[config.mk]
export PLATFORM = asap7
export DESIGN_NAME = exe_mem_skid
export DESIGN_NICKNAME = d
export VERILOG_FILES = /design/src/rtl/exe_mem_skid.sv
export SDC_FILE = /design/constraint.sdc
export NUM_CORES = 1
export LEC_CHECK = 0
export BUFFER_PORTS_ARGS = -buffer_cell BUFx4_ASAP7_75t_R
export CORE_MARGIN = 1.2
export CORE_UTILIZATION = 50
export CORNER = WC
export DETAILED_ROUTE_END_ITERATION = 12
export PLACE_DENSITY = 0.72
export SLEW_MARGIN = 25
export SYNTH_ARGS = -nofsm -noshare
export SYNTH_HDL_FRONTEND = slang
export SYNTH_SLANG_ARGS = --single-unit
[constraint.sdc]
# times in ps, capacitances in fF
create_clock -name clk_i -period 850 [get_ports clk_i]
set_input_delay 42.5 -clock clk_i [delete_from_list [all_inputs] [get_ports clk_i]]
set_output_delay 42.5 -clock clk_i [all_outputs]
set_load 5 [all_outputs]
[src/rtl/exe_mem_skid.sv]
// EXE->MEM pipeline register with a 2-entry skid buffer.
// Latency: 1 cycle from accept to out_valid_o when the stage is empty; 1 entry/cycle steady state.
// Backpressure: in_ready_o = ~skid_v (flop only), so out_ready_i never reaches in_ready_o combinationally.
//
// Ports: clk_i/rst_i (sync, active-high); flush_i drops held entries; in_valid_i/in_ready_o with
// reg_waddr_i/reg_we_i/reg_wdata_i/sb_i from EXE; out_valid_o/out_ready_i with reg_*_o/sb_o toward
// MEM; stall_cnt_o counts cycles with a held entry refused by MEM, cleared by stat_clr_i.
module exe_mem_skid #(
    parameter int RADDR_WIDTH = 5,
    parameter int RDATA_WIDTH = 32,
    parameter int SB_WIDTH    = 8,
    parameter int X0_SUPPRESS = 1,
    parameter int STALL_CNT_W = 16
) (
    input  logic                   clk_i,
    input  logic                   rst_i,
    input  logic                   flush_i,
    input  logic                   in_valid_i,
    output logic                   in_ready_o,
    input  logic [RADDR_WIDTH-1:0] reg_waddr_i,
    input  logic                   reg_we_i,
    input  logic [RDATA_WIDTH-1:0] reg_wdata_i,
    input  logic [SB_WIDTH-1:0]    sb_i,
    output logic                   out_valid_o,
    input  logic                   out_ready_i,
    output logic [RADDR_WIDTH-1:0] reg_waddr_o,
    output logic                   reg_we_o,
    output logic [RDATA_WIDTH-1:0] reg_wdata_o,
    output logic [SB_WIDTH-1:0]    sb_o,
    output logic [STALL_CNT_W-1:0] stall_cnt_o,
    input  logic                   stat_clr_i
);

    // Encoding keeps main_v in bit 0 and skid_v in bit 1.
    typedef enum logic [1:0] {
        ST_EMPTY = 2'b00,
        ST_ONE   = 2'b01,
        ST_FULL  = 2'b11
    } state_t;

    state_t state_q, state_d;

    logic main_v, skid_v;
    logic accept, drain;
    logic in_we;
    logic load_main_in, load_main_skid, load_skid_in;

    logic [RADDR_WIDTH-1:0] main_waddr, skid_waddr;
    logic                   main_we,    skid_we;
    logic [RDATA_WIDTH-1:0] main_wdata, skid_wdata;
    logic [SB_WIDTH-1:0]    main_sb,    skid_sb;
    logic [STALL_CNT_W-1:0] stall_cnt;

    assign main_v     = (state_q != ST_EMPTY);
    assign skid_v     = (state_q == ST_FULL);
    assign in_ready_o = ~skid_v;
    assign accept     = in_valid_i & in_ready_o;
    assign drain      = main_v & out_ready_i;

    // Writes to x0 are architecturally dead; dropping the enable here keeps MEM/WB from seeing them.
    assign in_we = reg_we_i & ~((X0_SUPPRESS != 0) & (reg_waddr_i == '0));

    always_comb begin
        state_d        = state_q;
        load_main_in   = 1'b0;
        load_main_skid = 1'b0;
        load_skid_in   = 1'b0;
        if (flush_i) begin
            // Flush wins over accept/drain; payload regs are left stale, valid gating hides them.
            state_d = ST_EMPTY;
        end else begin
            case (state_q)
                ST_EMPTY: begin
                    if (accept) begin
                        load_main_in = 1'b1;
                        state_d      = ST_ONE;
                    end
                end
                ST_ONE: begin
                    if (accept && drain) begin
                        load_main_in = 1'b1;
                    end else if (accept) begin
                        load_skid_in = 1'b1;
                        state_d      = ST_FULL;
                    end else if (drain) begin
                        state_d = ST_EMPTY;
                    end
                end
                ST_FULL: begin
                    if (drain) begin
                        load_main_skid = 1'b1;
                        state_d        = ST_ONE;
                    end
                end
                default: state_d = ST_EMPTY;
            endcase
        end
    end

    always_ff @(posedge clk_i) begin
        if (rst_i) begin
            state_q    <= ST_EMPTY;
            main_waddr <= '0;
            main_we    <= 1'b0;
            main_wdata <= '0;
            main_sb    <= '0;
            skid_waddr <= '0;
            skid_we    <= 1'b0;
            skid_wdata <= '0;
            skid_sb    <= '0;
        end else begin
            state_q <= state_d;
            if (load_main_in) begin
                main_waddr <= reg_waddr_i;
                main_we    <= in_we;
                main_wdata <= reg_wdata_i;
                main_sb    <= sb_i;
            end else if (load_main_skid) begin
                main_waddr <= skid_waddr;
                main_we    <= skid_we;
                main_wdata <= skid_wdata;
                main_sb    <= skid_sb;
            end
            if (load_skid_in) begin
                skid_waddr <= reg_waddr_i;
                skid_we    <= in_we;
                skid_wdata <= reg_wdata_i;
                skid_sb    <= sb_i;
            end
        end
    end

    // Saturating stall counter; clear beats increment, flush leaves it alone.
    always_ff @(posedge clk_i) begin
        if (rst_i || stat_clr_i) begin
            stall_cnt <= '0;
        end else if (main_v && !out_ready_i && (stall_cnt != '1)) begin
            stall_cnt <= stall_cnt + 1'b1;
        end
    end

    assign out_valid_o = main_v;
    assign reg_we_o    = main_v & main_we;
    assign reg_waddr_o = main_waddr;
    assign reg_wdata_o = main_wdata;
    assign sb_o        = main_sb;
    assign stall_cnt_o = stall_cnt;

endmodule

==> out/qor.csv, run 1 <==
metric;value;unit
grt.total_usage;8.59;%
core;164;um^2
die_area;236;um^2
p_leak;1440;nW
ir_drop;0.000841;V
syn-num-nets;695;
max_clock_freq;2000;MHz
max_cap_violations;0;
antenna_left;0;
reg2reg_depth;5;
cts_max_level;3;
post-route-min-period;500;ps
crit_type;reg -> reg;
cp.required;944;ps
swShare;24.6;%
io_buffers;115;
ys_ff_latch;110;
tightestPinTransition;221;ps
setup_tns;0;ps
synthCells;643;
grt_pass1_wl;2.65;mm
wl_m3;797;um
wl_m2;665;um
maxSlewViolCount;0;
ys_types;28;
dr.pass1.iters;4;
status;finished clean;
gp_congestion;0.529;
place_hpwl;1.10;mm
top_layer_used;M5;
cts_sinks;110;
rows;47;
hp-class;in -> reg;
ctsResizeCount;0;
io-pin-count;116;
cp-end-kind;flip-flop;
clk_path_buf_depth;2;
finalCritPeriodShare;58.9;%
path_clk_slew;42;ps
wl_per_cell;2.01;um
insertion_delay;97;ps
m4_length;144;um
seqPwrFrac;55.1;%
critPathMaxFanout;33;
max-slew-margin-rel;31.0;%
cts_buffers;9;
drc;0;
setup_violations;0;
grt_pass1_vias;5622;
power_density;2370;nW/um^2
startpoint_type;flip-flop;
fin_area;97.1;um^2
switchingPower;0.0000566;W
drt-vias-per-instance;7.15;
root_buffer;BUFx4;
die_h;15.3;um
gr-total-overflow;0;
num_vias;5890;
cp_data_arrival_time;594;ps
netlist_area;83.9;um^2
initial_core_util;51.2;%
placed_area;91.0;um^2
combPwrFrac;15.6;%
skew;7.12;ps
p_int;0.000172;W
hold_depth;4;
power;0.000230;W
drive_gt1_share;49.9;%
rsz0062_at_grt;false;
fp.dieW;15.3;um
cts_tree;done;
nets;777;
diodes;0;
drt_wl_total;1.66;mm
syn_to_final_growth;15.8;%
yosysWarnings;1;
hold_violations;0;
grt_max_degree;72;
yosysSeqAreaShare;38.3;%
syn_area_per_cell;0.130;um^2
drt_iter0_drc;177;
pwr-share-clk;29.3;%
area by class of cell:
type / count / area (um^2)
clock buffers: 15 / 1.79
clock inverters: 1 / 0.0729
fillers: 846 / 66.6
inverters: 69 / 3.06
multi-input cells: 355 / 39.8
flip-flops and latches: 110 / 32.1
well taps: 94 / 2.74
repair buffers: 180 / 17.6
path summary, 6_finish.rpt:
path / slack (ps) / startpoint / end
max reg2reg: 350 / state_q[1] / reg_wdata_o[18]
min reg2reg: 86 / stall_cnt_o[15] / stall_cnt_o[15]
min: 22 / rst_i / state_q[0]
max: 350 / state_q[1] / reg_wdata_o[18]
through the flow:
step,hold WS [ps],utilization (%),instances,worst slack (ps)
4_1_cts,0.0107,58.2,803,351
2_1_floorplan,35.5,-,643,469
5_1_grt,15.0,59.3,824,332
6_report,21.6,59.3,824,350
3_5_place_dp,78.6,55.6,753,356
3_3_place_gp,76.8,55.0,749,326
cells by family (layout without fill, tap and decap cells):
kind of cell | Yosys count | count (layout) | synth area share (%)
flip-flops | 110 | 110 | 38.3
buffers and inverters | 178 | 265 | 14.3
AND/OR/NAND/NOR | 186 | 186 | 21.0
AO/OA/AOI/OAI | 169 | 169 | 26.4
state kept, by name, indices dropped and copies added (netlist names):
name	cells
stall_cnt_o	16
sb_o	8
skid_waddr	5
state_q	2
skid_sb	8
reg_waddr_o	5
skid_we	1
reg_wdata_o	32
skid_wdata	32
main_we	1
critical path: stages, from the launching register on:
cell	delay, ps
DFFHQNx1	125
NOR2x1	99
BUFx2	135
AND4x1	68
AOI211x1	19
OA21x2	49
synthesized netlist by cell type:
cell,count,area share [%]
AO31x2,3,0.83
OR3x1,8,0.83
AOI21x1,3,0.42
NAND2x1,50,5.2
NOR3x2,1,0.35
OA211x2,53,7.4
OR5x1,3,0.42
AO21x1,4,0.42
OR2x2,5,0.52
AND4x2,1,0.14
OA31x2,1,0.26
OR4x1,7,0.85
AND2x2,47,4.9
AOI211x1,49,10
BUFx4f,1,0.14
BUFx6f,8,1.4
BUFx3,25,2.6
OAI21x1,6,0.83
AND3x1,3,0.31
NOR2x1,6,0.63
AND5x1,1,0.14
NOR3x1,1,0.19
OR4x2,5,0.70
OA21x2,50,6.1
BUFx2,75,6.5
AND4x1,48,5.8
INVx1,69,3.6
DFFHQNx1,110,38
per-layer routing:
metal,global-route usage (%),vias up
M1,-,2339
M2,20.0,3163
M3,16.5,319
M4,2.85,69
M5,2.57,0
M6,0,0
M7,0,-
repair_timing:
item	4_1_cts	5_1_grt
setup buffers	0	0
hold endpoints to repair	29	19
hold buffers	34	19
layout by cell type, fill, tap and decap left out, drive strengths merged:
master  Yosys  final
AND2       47     47
AND3        3      3
AND4       49     49
AND5        1      1
AO21        4      4
AO31        3      3
AOI21       3      3
AOI211     49     49
BUF       109    195
DFFHQN    110    110
INV        69     70
NAND2      50     50
NOR2        6      6
NOR3        2      2
OA21       50     50
OA211      53     53
OA31        1      1
OAI21       6      6
OR2         5      5
OR3         8      8
OR4        12     12
OR5         3      3
power groups by stage:
stage	Sequential, W	Combinational (W)	Clock [W]
2_1_floorplan	0.000131	0.0000220	0
3_3_place_gp	0.000132	0.0000316	0
3_5_place_dp	0.000132	0.0000323	0
4_1_cts	0.000127	0.0000344	0.0000685
5_1_grt	0.000127	0.0000374	0.0000721
6_report	0.000127	0.0000358	0.0000675
Power figures use the tool's default switching activity.
==> run 2, diff against run 1 <==
==> constraint.sdc (replaced) <==
# times in ps, capacitances in fF
create_clock -name clk_i -period 490 [get_ports clk_i]
set_input_delay 24.5 -clock clk_i [delete_from_list [all_inputs] [get_ports clk_i]]
set_output_delay 24.5 -clock clk_i [all_outputs]
set_load 5 [all_outputs]
==> out/qor.csv, run 2 (synthesis gave the netlist of run 1 again) <==
metric;value;unit;change
drive_gt1_share;50.1;%;+0.21 points
m4_length;158;um;+9.7%
core;164;um^2;unchanged
path_clk_slew;44;ps;about the same
gr-total-overflow;0;;unchanged
syn_to_final_growth;15.1;%;
gp_congestion;0.537;;+1.4%
max-slew-margin-rel;38.5;%;+7.6 points
max_clock_freq;2260;MHz;
crit_type;reg -> out;;
place_ws;78.4;ps;-278 ps
final_common_cell;BUFx4;;
antenna_left;0;;unchanged
startpoint_type;flip-flop;;
p_leak;1420;nW;-1.3%
tightestPinTransition;197;ps;-24.3 ps
num_vias;5950;;+1.0%
ir_drop;0.00157;V;+87%
initial_core_util;51.2;%;unchanged
regToRegSetupSlack;65;ps;-285 ps
hold_violations;0;;unchanged
drt_wl_total;1.69;mm;+2.1%
cts_sinks;110;;unchanged
clk_path_buf_depth;2;;unchanged
die_area;236;um^2;unchanged
dr.pass1.iters;3;;-1
drt-vias-per-instance;7.19;;+0.65%
grt_pass1_vias;5604;;-0.32%
nets;781;;+0.51%
status;finished clean;;
hp-class;in -> reg;;
drt_iter0_drc;179;;+1.1%
cts_tree;done;;
skew;6.38;ps;-0.745 ps
critPathMaxFanout;29;;-12%
rows;47;;unchanged
cts_max_level;3;;unchanged
startpoint;state_q[1];;
rr_startpoint;state_q[0];;
cts_buffers;9;;unchanged
io_buffers;115;;unchanged
cp.required;466;ps;-478 ps
setup_tns;0;ps;unchanged
wl_m3;763;um;-4.3%
post-route-min-period;442;ps;
setup_violations;0;;unchanged
maxSlewViolCount;0;;unchanged
diodes;0;;unchanged
hold_start;reg_we_i;;
max_cap_violations;0;;unchanged
cp-end-kind;primary output;;
rsz0062_at_grt;false;;
drc;0;;unchanged
io-pin-count;116;;unchanged
die_h;15.3;um;unchanged
finalWorstSetupSlack;48.4;ps;-301 ps
finalCritPeriodShare;90.1;%;
grt_max_degree;63;;-13%
fp.dieW;15.3;um;unchanged
postCtsSetupRepairBufs;0;;unchanged
grt.total_usage;8.79;%;+0.20 points
place_hpwl;1.09;mm;-0.89%
wl_per_cell;2.05;um;+1.7%
root_buffer;BUFx4;;
wl_m2;712;um;+7.1%
cp_data_arrival_time;417;ps;-177 ps
grt_pass1_wl;2.71;mm;+2.4%
layout_common_cells;124 x BUFx4, 110 x DFFHQNx1, 67 x INVx1;;
insertion_delay;98;ps;about the same
power_density;4090;nW/um^2;+73%
==> run 2: changes by cell type in the layout (fill, tap and decap cells not counted) <==
cell,previous run,this run
BUFx16f,2,0
BUFx10,5,3
BUFx4f,4,0
INVx3,2,3
BUFx2,56,62
BUFx3,0,4
==> run 2: cell type report <==
| cell class | count | area [um^2] |
|---|---|---|
| inverters | 69 | 3.06 |
| multi-input cells | 355 | 39.8 |
| clock buffers | 13 | 1.60 |
| well taps | 94 | 2.74 |
| flip-flops and latches | 110 | 32.1 |
| repair buffers | 184 | 17.0 |
| fillers | 848 | 67.3 |
| clock inverters | 2 | 0.146 |
==> run 2: power breakdown <==
part	internal (W)	total, W	switching [W]
Sequential	0.000215	0.000219	0.00000376
Combinational	0.0000305	0.0000606	0.0000291
Clock	0.0000490	0.000114	0.0000653
Total	0.000295	0.000394	0.0000982
==> run 2: worst paths after layout <==
path,end,cells past startpoint
max,in_ready_o,4
max reg2reg,reg_wdata_o[8],5
min,skid_we,3
min reg2reg,stall_cnt_o[15],1
==> run 2: critical path, stage by stage (launching register included) <==
cell and delay, ps:
DFFHQNx1 125, NOR2x1 34, BUFx3 76, INVx1 27
BUFx4 53
==> run 2: what timing repair did <==
action,CTS,global route
gates resized for setup,0,1
endpoints found under the hold margin,98,0
hold buffers,57,0
setup endpoints to repair,0,1
==> run 2: through the flow <==
stage,cells,area [um^2],utilization [%],total power (W),hold WS (ps)
final,827,96.5,58.9,0.000394,8.64
after global routing,827,96.5,58.9,0.000406,0.457
after CTS,827,96.5,58.9,0.000397,4.73
after detailed placement,755,90.6,55.3,0.000283,60.8
after global placement,755,90.6,55.3,0.000283,59.5
after floorplan,643,83.8,-,0.000265,17.5
==> run 2: per-layer routing <==
| layer | vias up | GRT usage [%] | part of all wire [%] |
|---|---|---|---|
| M1 | 2346 | - | - |
| M2 | 3207 | 21.4 | 42 |
| M3 | 327 | 16.1 | 45 |
| M4 | 70 | 2.75 | 9.3 |
| M5 | 0 | 2.81 | 3.4 |
| M6 | 0 | 0 | 0 |
| M7 | - | 0 | 0 |
==> run 3, diff against run 2 <==
--- a/config.mk
+++ b/config.mk
@@ -9,6 +9,7 @@
 export CORE_MARGIN = 1.2
 export CORE_UTILIZATION = 50
 export CORNER = WC
+export CTS_BUF_LIST = BUFx16f_ASAP7_75t_R
 export DETAILED_ROUTE_END_ITERATION = 12
 export PLACE_DENSITY = 0.72
 export SLEW_MARGIN = 25
==> out/qor.csv, run 3 (synthesis gave the netlist of run 1 again) <==
metric;value;unit;change
insertion_delay;67;ps;-31 ps
power;0.000456;W;+16%
fp.dieW;15.3;um;unchanged
power_density;4860;nW/um^2;+19%
max_cap_violations;0;;unchanged
r2r-end;reg_wdata_o[8];;
post-route-min-period;435;ps;-6.47 ps
io-pin-count;116;;unchanged
drive_gt1_share;45.9;%;-4.2 points
cp_data_arrival_time;411;ps;-6 ps
max-slew-margin-rel;37.8;%;-0.72 points
drt-vias-per-instance;7.40;;+2.9%
cts_buffers;9;;unchanged
rows;47;;unchanged
hold_end;state_q[1];;
max_clock_freq;2300;MHz;+1.5%
rr_startpoint;state_q[0];;
nets;726;;-7.0%
fill_cells;849;;+0.12%
die_h;15.3;um;unchanged
wl_per_cell;2.16;um;+5.6%
cts_tree;done;;
num_vias;5716;;-3.9%
drt_iter0_drc;151;;-16%
drc;0;;unchanged
p_int;0.000346;W;+17%
tightestPinTransition;199;ps;+2.30 ps
status;finished clean;;
wl_m2;705;um;-0.98%
cp-end-kind;primary output;;
wl_m3;738;um;-3.3%
hold_violations;0;;unchanged
final_common_cell;BUFx4;;
cp.required;466;ps;about the same
place_ws;78.4;ps;unchanged
antenna_left;0;;unchanged
reg2reg_depth;5;;unchanged
grt.total_usage;8.63;%;-0.15 points
hold_slack;4.59;ps;-4.05 ps
grt_max_degree;63;;unchanged
rsz0062_at_grt;false;;
path_clk_slew;18;ps;-26 ps
place_hpwl;1.09;mm;unchanged
initial_core_util;51.2;%;unchanged
m4_length;159;um;+0.63%
startpoint_type;flip-flop;;
postCtsSetupRepairBufs;0;;unchanged
setup_violations;0;;unchanged
io_buffers;115;;unchanged
setup_tns;0;ps;unchanged
crit_type;reg -> out;;
swShare;23.8;%;-1.1 points
drt_wl_total;1.67;mm;-1.4%
skew;5.00;ps;-1.37 ps
dr.pass1.iters;3;;unchanged
finish.utilization;57.4;%;-1.5 points
switchingPower;0.000109;W;+11%
pwr-share-clk;39.2;%;+10 points
maxSlewViolCount;0;;unchanged
hold_start;in_valid_i;;
ir_drop;0.00195;V;+24%
p_leak;1400;nW;-1.3%
hold_depth;3;;unchanged
regToRegSetupSlack;71;ps;+6 ps
gp_congestion;0.537;;unchanged
finalCritPeriodShare;88.8;%;-1.3 points
grt_pass1_wl;2.65;mm;-2.4%
grt_pass1_vias;5384;;-3.9%
hp-class;in -> reg;;
layout_common_cells;115 x BUFx4, 110 x DFFHQNx1, 68 x INVx1;;
critPathMaxFanout;29;;unchanged
core;164;um^2;unchanged
diodes;0;;unchanged
cts_sinks;110;;unchanged
multiInputGateArea;39.8;um^2;unchanged
root_buffer;BUFx16f;;
combPwrFrac;12.1;%;-3.3 points
cts_max_level;3;;unchanged
finalWorstSetupSlack;54.9;ps;+6.47 ps
ctsResizeCount;0;;unchanged
syn_to_final_growth;12.0;%;
die_area;236;um^2;unchanged
seqPwrFrac;48.8;%;-6.8 points
clk_path_buf_depth;2;;unchanged
gr-total-overflow;0;;unchanged
seqCellArea;32.1;um^2;unchanged
## run 3: cell types whose count changed in the layout (fill, tap and decap cells not counted)
| cell | delta |
|---|---|
| BUFx4 | -9 |
| BUFx10 | -3 |
| BUFx3 | -1 |
| INVx2 | +3 |
| INVx1 | +1 |
| BUFx16f | +9 |
| BUFx2 | -55 |
## run 3: area by class of cell
cell class	instances	area share [%]
Clock buffer	9	3.07
Clock inverter	6	0.388
Inverter	69	3.26
Multi-Input combinational cell	355	42.4
Sequential cell	110	34.1
Tap cell	94	2.92
Timing Repair Buffer	129	13.8
## run 3: power groups by stage
stage	clock [W]	sequential, W	combinational (W)
floorplan	0	0.000228	0.0000375
global placement	0	0.000228	0.0000546
detailed placement	0	0.000228	0.0000551
CTS	0.000180	0.000223	0.0000555
global route	0.000187	0.000223	0.0000577
finish	0.000179	0.000223	0.0000551
## run 3: worst max-delay path by stage
stage | slack (ps) | end | from
final | 55 | in_ready_o | state_q[1]
after global routing | 37 | in_ready_o | state_q[1]
after CTS | 54 | in_ready_o | state_q[1]
after detailed placement | 78 | reg_wdata_o[9] | state_q[0]
after global placement | 90 | reg_wdata_o[8] | state_q[0]
after floorplan | 109 | stall_cnt_o[12] | stall_cnt_o[8]
## run 3: through the flow
step	cells	instance area, um^2
2_1_floorplan	643	83.8
3_3_place_gp	755	90.6
3_5_place_dp	755	90.6
4_1_cts	772	94.0
5_1_grt	772	94.0
6_report	772	94.0
## run 3: layer usage
layer	track usage, %	vias to the layer above	part of all wire [%]
M7	0	-	0
M6	0	0	0
M5	2.90	0	3.9
M4	2.77	67	9.5
M3	15.5	344	44
M2	21.2	3069	42
M1	-	2236	-
## run 3: repair_timing
item / CTS / global route
hold buffers: 2 / 0
setup endpoints to repair: 0 / 0
hold endpoints to repair: 1 / 0
## run 3: critical path, stage by stage, from the launching register on
cell and delay (ps):
DFFHQNx1 116, NOR2x1 33, BUFx2 100, INVx1 33, BUFx4 56
